$ cat src/rtl/decoder3_sel_seq.sv
// decoder3_sel_seq: phase sequencer driving the 3-bit select of a 3-to-8 decoder.
// It steps the select code through 0..last and holds each code for dwell+1 cycles.
// It runs either one sweep or wraps continuously.
// It reports busy, a one-cycle done pulse and a saturating sweep counter.
// Optional break-before-make: define DECODER3_SEQ_BBM_EN to insert a one-cycle
// GAP (sel_vld low, new code already on i) between consecutive phases.
module decoder3_sel_seq #(
    parameter int          DWELL_W   = 8,
    parameter int          SWEEP_W   = 8,
    parameter logic [2:0]  IDLE_CODE = 3'd0
) (
    input  logic               CELCLK,
    input  logic               CELRST,
    input  logic               CELV,
    input  logic               CELG,
    input  logic               SUB,
    input  logic               start,
    input  logic               stop,
    input  logic               abort,
    input  logic               mode_single,
    input  logic [DWELL_W-1:0] dwell,
    input  logic [2:0]         last,
    output logic [2:0]         i,
    output logic               sel_vld,
    output logic               busy,
    output logic               done,
    output logic [SWEEP_W-1:0] sweep_cnt
);

    typedef enum logic [1:0] {
        S_IDLE = 2'd0,
        S_RUN  = 2'd1,
        S_GAP  = 2'd2
    } state_t;

    // Power/substrate pins exist for connectivity only.
    logic w_unused_pins;
    assign w_unused_pins = CELV ^ CELG ^ SUB;

    state_t             r_state,     w_nxt_state;
    logic [2:0]         r_phase,     w_nxt_phase;
    logic [DWELL_W-1:0] r_cnt,       w_nxt_cnt;
    logic [DWELL_W-1:0] r_dwell,     w_nxt_dwell;
    logic [2:0]         r_last,      w_nxt_last;
    logic               r_stop_pend, w_nxt_stop_pend;
    logic               r_done,      w_nxt_done;
    logic [SWEEP_W-1:0] r_sweep,     w_nxt_sweep;

    logic               w_stop_req;
    logic [SWEEP_W-1:0] w_sweep_inc;
    logic               w_start_ok;

    // A live stop on the final cycle of a phase counts as pending.
    assign w_stop_req  = r_stop_pend | stop;
    assign w_sweep_inc = (r_sweep == {SWEEP_W{1'b1}}) ? r_sweep : r_sweep + 1'b1;
    assign w_start_ok  = start & ~stop & ~abort;

    // State and datapath registers; reset overrides everything.
    always_ff @(posedge CELCLK) begin
        if (CELRST) begin
            r_state     <= S_IDLE;
            r_phase     <= 3'd0;
            r_cnt       <= '0;
            r_dwell     <= '0;
            r_last      <= 3'd0;
            r_stop_pend <= 1'b0;
            r_done      <= 1'b0;
            r_sweep     <= '0;
        end else begin
            r_state     <= w_nxt_state;
            r_phase     <= w_nxt_phase;
            r_cnt       <= w_nxt_cnt;
            r_dwell     <= w_nxt_dwell;
            r_last      <= w_nxt_last;
            r_stop_pend <= w_nxt_stop_pend;
            r_done      <= w_nxt_done;
            r_sweep     <= w_nxt_sweep;
        end
    end

    // Next-state logic: start acceptance, dwell countdown, phase-end priorities, abort.
    always_comb begin
        w_nxt_state     = r_state;
        w_nxt_phase     = r_phase;
        w_nxt_cnt       = r_cnt;
        w_nxt_dwell     = r_dwell;
        w_nxt_last      = r_last;
        w_nxt_stop_pend = r_stop_pend;
        w_nxt_done      = 1'b0;
        w_nxt_sweep     = r_sweep;
        case (r_state)
            S_IDLE: begin
                if (w_start_ok) begin
                    w_nxt_dwell     = dwell;
                    w_nxt_last      = last;
                    w_nxt_phase     = 3'd0;
                    w_nxt_cnt       = dwell;
                    w_nxt_sweep     = '0;
                    w_nxt_stop_pend = 1'b0;
                    w_nxt_state     = S_RUN;
                end
            end
            S_RUN: begin
                if (abort) begin
                    w_nxt_state     = S_IDLE;
                    w_nxt_done      = 1'b1;
                    w_nxt_stop_pend = 1'b0;
                end else if (r_cnt == '0) begin
                    if (w_stop_req) begin
                        w_nxt_state     = S_IDLE;
                        w_nxt_done      = 1'b1;
                        w_nxt_stop_pend = 1'b0;
                    end else if (r_phase == r_last && mode_single) begin
                        w_nxt_sweep = w_sweep_inc;
                        w_nxt_state = S_IDLE;
                        w_nxt_done  = 1'b1;
                    end else begin
                        if (r_phase == r_last) begin
                            w_nxt_sweep = w_sweep_inc;
                            w_nxt_phase = 3'd0;
                        end else begin
                            w_nxt_phase = r_phase + 3'd1;
                        end
                        w_nxt_cnt = r_dwell;
`ifdef DECODER3_SEQ_BBM_EN
                        w_nxt_state = S_GAP;
`endif
                    end
                end else begin
                    w_nxt_cnt       = r_cnt - 1'b1;
                    w_nxt_stop_pend = w_stop_req;
                end
            end
`ifdef DECODER3_SEQ_BBM_EN
            S_GAP: begin
                if (abort) begin
                    w_nxt_state     = S_IDLE;
                    w_nxt_done      = 1'b1;
                    w_nxt_stop_pend = 1'b0;
                end else begin
                    w_nxt_state     = S_RUN;
                    w_nxt_stop_pend = w_stop_req;
                end
            end
`endif
            default: begin
                w_nxt_state = S_IDLE;
            end
        endcase
    end

    // Outputs decode only registered state, so there is no input-to-output path.
    assign i         = (r_state == S_IDLE) ? IDLE_CODE : r_phase;
    assign sel_vld   = (r_state == S_RUN);
    assign busy      = (r_state != S_IDLE);
    assign done      = r_done;
    assign sweep_cnt = r_sweep;

endmodule

$ cat config.mk
export PLATFORM = ihp-sg13g2
export DESIGN_NAME = decoder3_sel_seq
export DESIGN_NICKNAME = d
export VERILOG_FILES = /design/src/rtl/decoder3_sel_seq.sv
export SDC_FILE = /design/constraint.sdc
export NUM_CORES = 1
export LEC_CHECK = 0
export ABC_AREA = 1
export BUFFER_PORTS_ARGS = -buffer_cell sg13g2_buf_2
export CORE_UTILIZATION = 43
export DETAILED_ROUTE_END_ITERATION = 10
export PLACE_DENSITY = 0.63
export SYNTH_ARGS = -nofsm -noshare
export SYNTH_HDL_FRONTEND = slang
export SYNTH_SLANG_ARGS = --single-unit
export TNS_END_PERCENT = 10
$ cat constraint.sdc
create_clock -name CELCLK -period 3 [get_ports CELCLK]
set_input_delay 0.15 -clock CELCLK [delete_from_list [all_inputs] [get_ports CELCLK]]
set_output_delay 0.15 -clock CELCLK [all_outputs]
set_load 0.05 [all_outputs]
==> impl_metrics.prom, run 1 <==
# TYPE chip_impl_metric gauge
chip_impl_metric{name="postCtsSetupRepairBufs",unit=""} 0
chip_impl_metric{name="first_global_vias",unit=""} 2010
chip_impl_metric{name="reg2reg_setup_slack",unit="ns"} 1.31
chip_impl_metric{name="diodes",unit=""} 0
chip_impl_metric{name="pwr_density_cell",unit="mW/mm^2"} 220.5
chip_impl_metric{name="tapcell.inserted",unit=""} 0
chip_impl_metric{name="synth.lib_cells_used.distinct",unit=""} 24
chip_impl_metric{name="detail_route.wirelength.metal2",unit="um"} 3353
chip_impl_metric{name="synthesized_area_per_cell",unit="sq um"} 13.23
chip_impl_metric{name="synth.yosys.seq_area_share",unit="%"} 42.59
chip_impl_info{name="ys.flop_type",value="sg13g2_dfrbpq_1"} 1
chip_impl_metric{name="timing.final.hold_violations",unit=""} 0
chip_impl_metric{name="routed_wl",unit="um"} 6401
chip_impl_metric{name="worstRegToRegCells",unit=""} 12
chip_impl_metric{name="worst_slew_pin_slew",unit="ns"} 0.2366
chip_impl_metric{name="dpl_worst_slack",unit="ns"} 1.308
chip_impl_metric{name="wl_metal3",unit="um"} 2999
chip_impl_info{name="clock_tree_from_tritoncts",value="built"} 1
chip_impl_info{name="timing.setup.critical_path_class",value="reg -> reg"} 1
chip_impl_metric{name="grt_use_total",unit="%"} 5.855
chip_impl_info{name="final_cell_mix",value="52 x sg13g2_nand2_1, 42 x sg13g2_inv_1, 33 x sg13g2_dfrbpq_1, 33 x sg13g2_tiehi, 30 x sg13g2_buf_2"} 1
chip_impl_metric{name="timing.critical_path.arrival",unit="ns"} 1.80
chip_impl_metric{name="cts_resized",unit=""} 0
chip_impl_info{name="mostFrequentLayoutCell",value="sg13g2_nand2_1"} 1
chip_impl_metric{name="syn_inst",unit=""} 287
chip_impl_metric{name="dr_total_vias",unit=""} 1880
chip_impl_metric{name="compound_gate_portion_of_the_synthesized_area",unit="%"} 9.942
chip_impl_info{name="grt_setup_unrepaired",value="false"} 1
chip_impl_metric{name="layout-area-overhead-vs-synth",unit="%"} 16.63
chip_impl_metric{name="whs",unit="ns"} 0.08026
chip_impl_metric{name="antenna_violating_nets_post_route",unit=""} 0
chip_impl_metric{name="fmax",unit="GHz"} 0.5909
chip_impl_metric{name="period_minus_slack",unit="ns"} 1.692
chip_impl_metric{name="ys_warnings",unit=""} 1
chip_impl_metric{name="grt_first_pass_wirelength",unit="um"} 10770
chip_impl_metric{name="initial_utilization",unit="%"} 44.70
chip_impl_metric{name="chipWidth",unit="um"} 129.0
chip_impl_metric{name="synthMuxAreaShare",unit="%"} 0
chip_impl_metric{name="synth-simple-area-share",unit="%"} 34.66
chip_impl_metric{name="setup_viol",unit=""} 0
chip_impl_info{name="worstPathCellList",value="nor2_2 -> nand4_1 -> nor3_2 -> buf_1 -> nand2_2 -> nor2_2 -> nand2_2 -> nand2_2 -> buf_1 -> nand2_1 -> nand2_1 -> nor2_2"} 1
chip_impl_metric{name="cts.sink_count",unit=""} 33
chip_impl_info{name="crit-reg2reg-capture",value="r_cnt[0]"} 1
chip_impl_metric{name="power.ir.vdd_worst",unit="mV"} 4.486
chip_impl_metric{name="drt_iter0_markers",unit=""} 49
chip_impl_metric{name="die_h",unit="um"} 129.0
chip_impl_info{name="path_delay_family",value="simple AND/OR/NAND/NOR gates"} 1
chip_impl_metric{name="drcViolationCount",unit=""} 0
chip_impl_metric{name="cellInternalPower",unit="mW"} 0.7771
chip_impl_info{name="outcome",value="finished clean"} 1
chip_impl_metric{name="clk_latency",unit="ns"} 0.22
chip_impl_metric{name="core-area",unit="sq mm"} 0.008491
chip_impl_metric{name="timing.clock.skew",unit="ns"} 0.005779
chip_impl_metric{name="tritoncts.num_buffers",unit=""} 9
chip_impl_metric{name="layout.core_utilization",unit="%"} 52.14
chip_impl_metric{name="total_neg_setup_slack",unit="ns"} 0
chip_impl_info{name="crit_path_end_kind",value="register"} 1
chip_impl_metric{name="drv.max_cap_violation_count",unit=""} 0
chip_impl_metric{name="netSwitchingFraction",unit="%"} 20.37
chip_impl_metric{name="layout-drive-gt1-share",unit="%"} 16.30
chip_impl_metric{name="timing.max_slew.rel_slack",unit="%"} 90.56
chip_impl_metric{name="ctsHoldBuffers",unit=""} 0
chip_impl_info{name="hold_start",value="CELRST"} 1
chip_impl_metric{name="die_area",unit="sq mm"} 0.01663
chip_impl_metric{name="post_drt_wl_per_cell",unit="um"} 17.39
chip_impl_metric{name="clock_power_share",unit="%"} 23.5
chip_impl_metric{name="leakagePower",unit="nW"} 260.8
chip_impl_metric{name="finalMaxSlewViolations",unit=""} 0
chip_impl_metric{name="grt_max_degree",unit=""} 9
chip_impl_metric{name="worstPathMaxFanout",unit=""} 8
chip_impl_metric{name="clk_transition_reported_paths",unit="ns"} 0.04
chip_impl_metric{name="nets",unit=""} 383
chip_impl_metric{name="hold_path_depth",unit=""} 2
chip_impl_metric{name="cts_htree_levels",unit=""} 3
chip_impl_info{name="cp_slowest_cell",value="sg13g2_dfrbpq_1"} 1
chip_impl_metric{name="cts.path.max_buffers",unit=""} 2
chip_impl_metric{name="synth-seq-cells",unit=""} 33
chip_impl_info{name="combinational_family_with_the_most_area_after_synthesis",value="simple AND/OR/NAND/NOR gates"} 1
chip_impl_info{name="worst_hold_path_type",value="in -> reg"} 1
chip_impl_info{name="cts_root_buf",value="sg13g2_buf_4"} 1
chip_impl_metric{name="mappedNetlistArea",unit="sq mm"} 0.003796
chip_impl_metric{name="metal4RoutedLength",unit="um"} 48
chip_impl_metric{name="hpwlAfterDp",unit="um"} 5064
chip_impl_metric{name="post_synth_xor_area_fraction",unit="%"} 2.294
chip_impl_metric{name="seq_power_share",unit="%"} 64.5
chip_impl_metric{name="p_comb_share",unit="%"} 11.9
chip_impl_metric{name="grt_antenna_before_repair",unit=""} 0
chip_impl_metric{name="place.port_buffers",unit=""} 30
chip_impl_info{name="crit_path_start_kind",value="register"} 1
chip_impl_metric{name="num_ports",unit=""} 34
chip_impl_metric{name="fanout_violations",unit=""} 0
chip_impl_metric{name="timing.critical_path.buf_inv",unit=""} 2
chip_impl_metric{name="fp-row-count",unit=""} 24
chip_impl_metric{name="dr.pass1.iters",unit=""} 4
chip_impl_metric{name="post-route-period-util",unit="%"} 56.41
chip_impl_metric{name="grt_overflow_total",unit=""} 0
chip_impl_metric{name="routed_via_density",unit=""} 5.109
chip_impl_metric{name="power.switching",unit="mW"} 0.1988
chip_impl_metric{name="critPathMaxStageDelay",unit="ns"} 0.21
chip_impl_metric{name="power",unit="mW"} 0.9762
chip_impl_metric{name="critical_path_required",unit="ns"} 3.11
chip_impl_info{name="hold_path_end",value="sweep_cnt[5]"} 1
chip_impl_metric{name="place.gp.congestion",unit=""} 0.4923
chip_impl_info{name="rr_startpoint",value="r_cnt[1]"} 1
chip_impl_metric{name="fin_ws",unit="ns"} 1.308
==> how the worst max path moves through the flow <==
stage | slack [ns] | start | endpoint | cells past startpoint
after global routing | 1.13 | r_cnt[1] | r_cnt[0] | 12
after CTS | 1.28 | r_cnt[0] | r_cnt[0] | 12
final | 1.31 | r_cnt[1] | r_cnt[0] | 12
after detailed placement | 1.31 | r_cnt[0] | r_cnt[0] | 12
after floorplan | 1.65 | sweep_cnt[1] | sweep_cnt[5] | 8
after global placement | 1.31 | r_cnt[0] | r_cnt[5] | 12
==> per-layer routing <==
| metal | share of wire, % | vias to the layer above | GRT usage [%] |
|---|---|---|---|
| Metal1 | - | 1070 | - |
| Metal2 | 52 | 796 | 13.67 |
| Metal3 | 47 | 14 | 10.12 |
| Metal4 | 0.75 | 0 | 0 |
| Metal5 | 0 | - | 0 |
==> power groups by stage <==
stage | clock network (mW) | logic (mW) | registers (mW)
2_1_floorplan | 0 | 0.0858 | 0.639
3_3_place_gp | 0 | 0.116 | 0.637
3_5_place_dp | 0 | 0.116 | 0.637
4_1_cts | 0.238 | 0.117 | 0.630
6_report | 0.230 | 0.117 | 0.630
5_1_grt | 0.257 | 0.132 | 0.632
==> synth_stat cells, types with 2 or more instances <==
| library cell | n | area, sq um |
|---|---|---|
| sg13g2_nor2_1 | 27 | 196.0 |
| sg13g2_nand2b_1 | 3 | 27.22 |
| sg13g2_nand2_2 | 8 | 87.09 |
| sg13g2_buf_4 | 2 | 29.03 |
| sg13g2_nand2_1 | 52 | 377.4 |
| sg13g2_a21oi_1 | 28 | 254.0 |
| sg13g2_inv_8 | 2 | 36.29 |
| sg13g2_nor2b_1 | 10 | 90.72 |
| sg13g2_xnor2_1 | 6 | 87.09 |
| sg13g2_nand3_1 | 26 | 235.9 |
| sg13g2_buf_1 | 8 | 58.06 |
| sg13g2_buf_8 | 3 | 70.76 |
| sg13g2_nor3_1 | 10 | 90.72 |
| sg13g2_dfrbpq_1 | 33 | 1617 |
| sg13g2_inv_1 | 35 | 190.5 |
| sg13g2_o21ai_1 | 11 | 99.79 |
| sg13g2_nand4_1 | 8 | 87.09 |
| sg13g2_nor2_2 | 9 | 97.98 |
==> registers in the layout, indices dropped and copies added, names as in the netlist <==
| signal | flops |
|---|---|
| r_cnt | 8 |
| r_dwell | 8 |
| sweep_cnt | 8 |
| r_last | 3 |
| r_phase | 3 |
| done | 1 |
| r_state | 1 |
| r_stop_pend | 1 |
==> through the flow <==
step / area, sq um / instances
2_1_floorplan: 4028 / 319
3_3_place_gp: 4258 / 352
3_5_place_dp: 4258 / 352
4_1_cts: 4427 / 368
5_1_grt: 4427 / 368
6_report: 4427 / 368
==> layout make-up <==
cell class              count  area [sq um]
fillers                   553          4064
multi-input cells         202          1780
flip-flops and latches     33          1617
repair buffers             46         388.3
tie cells                  33         239.5
inverters                  38         234.1
clock buffers               9         130.6
clock inverters             7         38.10
==> cells by family after synthesis <==
group	Yosys count
compound gates	41
xor+xnor	6
buf+inv	51
flops	33
other cells	1
simple gates	155
(Power assumes the default switching activity.)
==> run 2, diff against run 1 <==
--- a/config.mk
+++ b/config.mk
@@ -9,7 +9,7 @@
 export BUFFER_PORTS_ARGS = -buffer_cell sg13g2_buf_2
 export CORE_UTILIZATION = 43
 export DETAILED_ROUTE_END_ITERATION = 10
-export PLACE_DENSITY = 0.63
+export PLACE_DENSITY = 0.66
 export SYNTH_ARGS = -nofsm -noshare
 export SYNTH_HDL_FRONTEND = slang
 export SYNTH_SLANG_ARGS = --single-unit
==> constraint.sdc (replaced) <==
create_clock -name CELCLK -period 1.5 [get_ports CELCLK]
set_input_delay 0.075 -clock CELCLK [delete_from_list [all_inputs] [get_ports CELCLK]]
set_output_delay 0.075 -clock CELCLK [all_outputs]
set_load 0.05 [all_outputs]
==> run 2 against run 1 <==
Against the previous run:
- routed wire length grew 1.8%
- sequential cell count is the same
- largest power group unchanged
- power grew 100%
- worst setup slack lost 1.2 ns
- die area is the same
==> impl_metrics.prom, run 2 (synthesis results as in run 1) <==
# TYPE chip_impl_metric gauge
chip_impl_metric{name="finalMaxSlewViolations",unit=""} 0
chip_impl_metric{name="fmax",unit="GHz"} 0.7449
chip_impl_info{name="hold_start",value="CELRST"} 1
chip_impl_info{name="crit_path_end_kind",value="register"} 1
chip_impl_metric{name="place.gp.congestion",unit=""} 0.4823
chip_impl_info{name="outcome",value="finished clean"} 1
chip_impl_metric{name="period_minus_slack",unit="ns"} 1.343
chip_impl_metric{name="dr.pass1.iters",unit=""} 4
chip_impl_info{name="final_cell_mix",value="52 x sg13g2_nand2_1, 42 x sg13g2_inv_1, 33 x sg13g2_dfrbpq_1, 33 x sg13g2_tiehi, 32 x sg13g2_buf_2"} 1
chip_impl_info{name="crit-reg2reg-capture",value="sweep_cnt[6]"} 1
chip_impl_metric{name="dpl_worst_slack",unit="ns"} 0.1569
chip_impl_metric{name="initial_utilization",unit="%"} 44.70
chip_impl_metric{name="cts.path.max_buffers",unit=""} 2
chip_impl_metric{name="worstPathMaxFanout",unit=""} 8
chip_impl_metric{name="drv.max_cap_violation_count",unit=""} 0
chip_impl_metric{name="reg2reg_setup_slack",unit="ns"} 0.16
chip_impl_metric{name="chipWidth",unit="um"} 129.0
chip_impl_info{name="worst_hold_path_type",value="in -> reg"} 1
chip_impl_metric{name="hold_path_depth",unit=""} 2
chip_impl_metric{name="grt_max_degree",unit=""} 9
chip_impl_metric{name="timing.max_slew.rel_slack",unit="%"} 93.05
chip_impl_metric{name="postCtsSetupRepairBufs",unit=""} 0
chip_impl_metric{name="leakagePower",unit="nW"} 262.6
chip_impl_metric{name="critical_path_required",unit="ns"} 1.60
chip_impl_info{name="cts_root_buf",value="sg13g2_buf_4"} 1
chip_impl_metric{name="metal4RoutedLength",unit="um"} 85
chip_impl_metric{name="antenna_violating_nets_post_route",unit=""} 0
chip_impl_metric{name="first_global_vias",unit=""} 1942
chip_impl_metric{name="grt_use_total",unit="%"} 5.836
chip_impl_metric{name="timing.final.hold_violations",unit=""} 0
chip_impl_metric{name="setup_viol",unit=""} 0
chip_impl_metric{name="routed_via_density",unit=""} 5.126
chip_impl_info{name="cp_slowest_cell",value="sg13g2_dfrbpq_1"} 1
chip_impl_metric{name="clk_latency",unit="ns"} 0.23
chip_impl_metric{name="grt_first_pass_wirelength",unit="um"} 10610
chip_impl_info{name="rr_startpoint",value="r_cnt[0]"} 1
chip_impl_metric{name="clk_transition_reported_paths",unit="ns"} 0.04
chip_impl_metric{name="total_neg_setup_slack",unit="ns"} 0
chip_impl_metric{name="num_ports",unit=""} 34
chip_impl_info{name="path_delay_family",value="simple AND/OR/NAND/NOR gates"} 1
chip_impl_metric{name="ctsHoldBuffers",unit=""} 0
chip_impl_metric{name="fanout_violations",unit=""} 0
chip_impl_metric{name="fp-row-count",unit=""} 24
chip_impl_metric{name="drcViolationCount",unit=""} 0
chip_impl_metric{name="grt_overflow_total",unit=""} 0
chip_impl_metric{name="timing.critical_path.arrival",unit="ns"} 1.44
chip_impl_metric{name="hpwlAfterDp",unit="um"} 5028
chip_impl_metric{name="timing.clock.skew",unit="ns"} 0.006343
chip_impl_metric{name="pwr_density_cell",unit="mW/mm^2"} 437.8
chip_impl_metric{name="tapcell.inserted",unit=""} 0
chip_impl_metric{name="die_h",unit="um"} 129.0
chip_impl_metric{name="grt_antenna_before_repair",unit=""} 0
chip_impl_info{name="hold_path_end",value="sweep_cnt[5]"} 1
chip_impl_metric{name="fin_ws",unit="ns"} 0.1575
chip_impl_metric{name="critPathMaxStageDelay",unit="ns"} 0.20
chip_impl_metric{name="worst_slew_pin_slew",unit="ns"} 0.1743
chip_impl_metric{name="routed_wl",unit="um"} 6518
chip_impl_info{name="mostFrequentLayoutCell",value="sg13g2_nand2_1"} 1
chip_impl_metric{name="cts.sink_count",unit=""} 33
chip_impl_info{name="worstPathCellList",value="nor2_2 -> nand4_1 -> nor3_2 -> nand3_1 -> nand2_1 -> buf_2 -> nand3_1 -> a21oi_1"} 1
chip_impl_metric{name="dr_total_vias",unit=""} 1917
chip_impl_metric{name="tritoncts.num_buffers",unit=""} 9
chip_impl_info{name="grt_setup_unrepaired",value="false"} 1
chip_impl_metric{name="nets",unit=""} 389
chip_impl_metric{name="worstRegToRegCells",unit=""} 8
chip_impl_metric{name="cp_num_cells",unit=""} 8
chip_impl_metric{name="timing.critical_path.buf_inv",unit=""} 1
chip_impl_info{name="timing.setup.critical_path_class",value="reg -> reg"} 1
chip_impl_metric{name="post-route-period-util",unit="%"} 89.50
chip_impl_metric{name="post_drt_wl_per_cell",unit="um"} 17.43
chip_impl_metric{name="cts_htree_levels",unit=""} 3
chip_impl_metric{name="detail_route.wirelength.metal2",unit="um"} 3383
chip_impl_metric{name="place.port_buffers",unit=""} 30
chip_impl_metric{name="power.ir.vdd_worst",unit="mV"} 5.881
chip_impl_metric{name="diodes",unit=""} 0
chip_impl_metric{name="layout-drive-gt1-share",unit="%"} 16.84
chip_impl_info{name="critical_path.most_common_cell",value="sg13g2_nand3_1"} 1
chip_impl_info{name="crit_path_start_kind",value="register"} 1
chip_impl_info{name="clock_tree_from_tritoncts",value="built"} 1
chip_impl_metric{name="drt_iter0_markers",unit=""} 82
chip_impl_metric{name="die_area",unit="sq mm"} 0.01663
chip_impl_metric{name="cts_resized",unit=""} 0
chip_impl_metric{name="wl_metal3",unit="um"} 3049
chip_impl_metric{name="layout-area-overhead-vs-synth",unit="%"} 18.31
chip_impl_metric{name="core-area",unit="sq mm"} 0.008491
-- run 2: worst reg2reg max path, delay by kind of cell, from the launching register on --
| kind | cells | stage delay [ns] |
|---|---|---|
| simple gates | 6 | 0.77 |
| buf+inv | 1 | 0.16 |
| flops | 1 | 0.20 |
| compound gates | 1 | 0.09 |
-- run 2: metal layers --
layer   up-vias  part of all wire [%]  global-route usage (%)
Metal1     1077                     -                       -
Metal5        -                     0                       0
Metal2      820                    52                   13.96
Metal3       20                    47                   9.835
Metal4        0                   1.3                       0
-- run 2: power by group --
part / internal [mW] / switching, mW
clock: 0.234 / 0.226
sequential: 1.24 / 0.0216
combinational: 0.0901 / 0.156
-- run 2: area by class of cell --
class                      count  area [sq um]
tie                           33         239.5
sequential                    33          1617
inverter                      38         234.1
fill                         521          4001
clock inverter                 7         38.10
clock buffer                   9         130.6
multi-input combinational    202          1780
timing repair buffer          52         451.8
-- run 2: stage by stage --
| step | util (%) | hold WS (ns) | instances | power [mW] | area, sq um |
|---|---|---|---|---|---|
| 4_1_cts | 52.88 | 0.01916 | 374 | 1.985 | 4491 |
| 6_report | 52.88 | 0.02942 | 374 | 1.966 | 4491 |
| 3_3_place_gp | 50.90 | 0.2663 | 358 | 1.516 | 4322 |
| 2_1_floorplan | - | 0.2034 | 319 | 1.450 | 4028 |
| 5_1_grt | 52.88 | 0.01680 | 374 | 2.055 | 4491 |
| 3_5_place_dp | 50.90 | 0.2665 | 358 | 1.518 | 4322 |
-- run 2: worst max-delay path by stage --
stage	from	endpoint	slack [ns]
global route	r_cnt[0]	sweep_cnt[7]	0.002
floorplan	sweep_cnt[1]	sweep_cnt[5]	0.15
finish	r_cnt[0]	sweep_cnt[6]	0.16
global placement	r_cnt[0]	sweep_cnt[7]	0.16
CTS	r_cnt[0]	sweep_cnt[6]	0.14
detailed placement	r_cnt[0]	sweep_cnt[6]	0.16
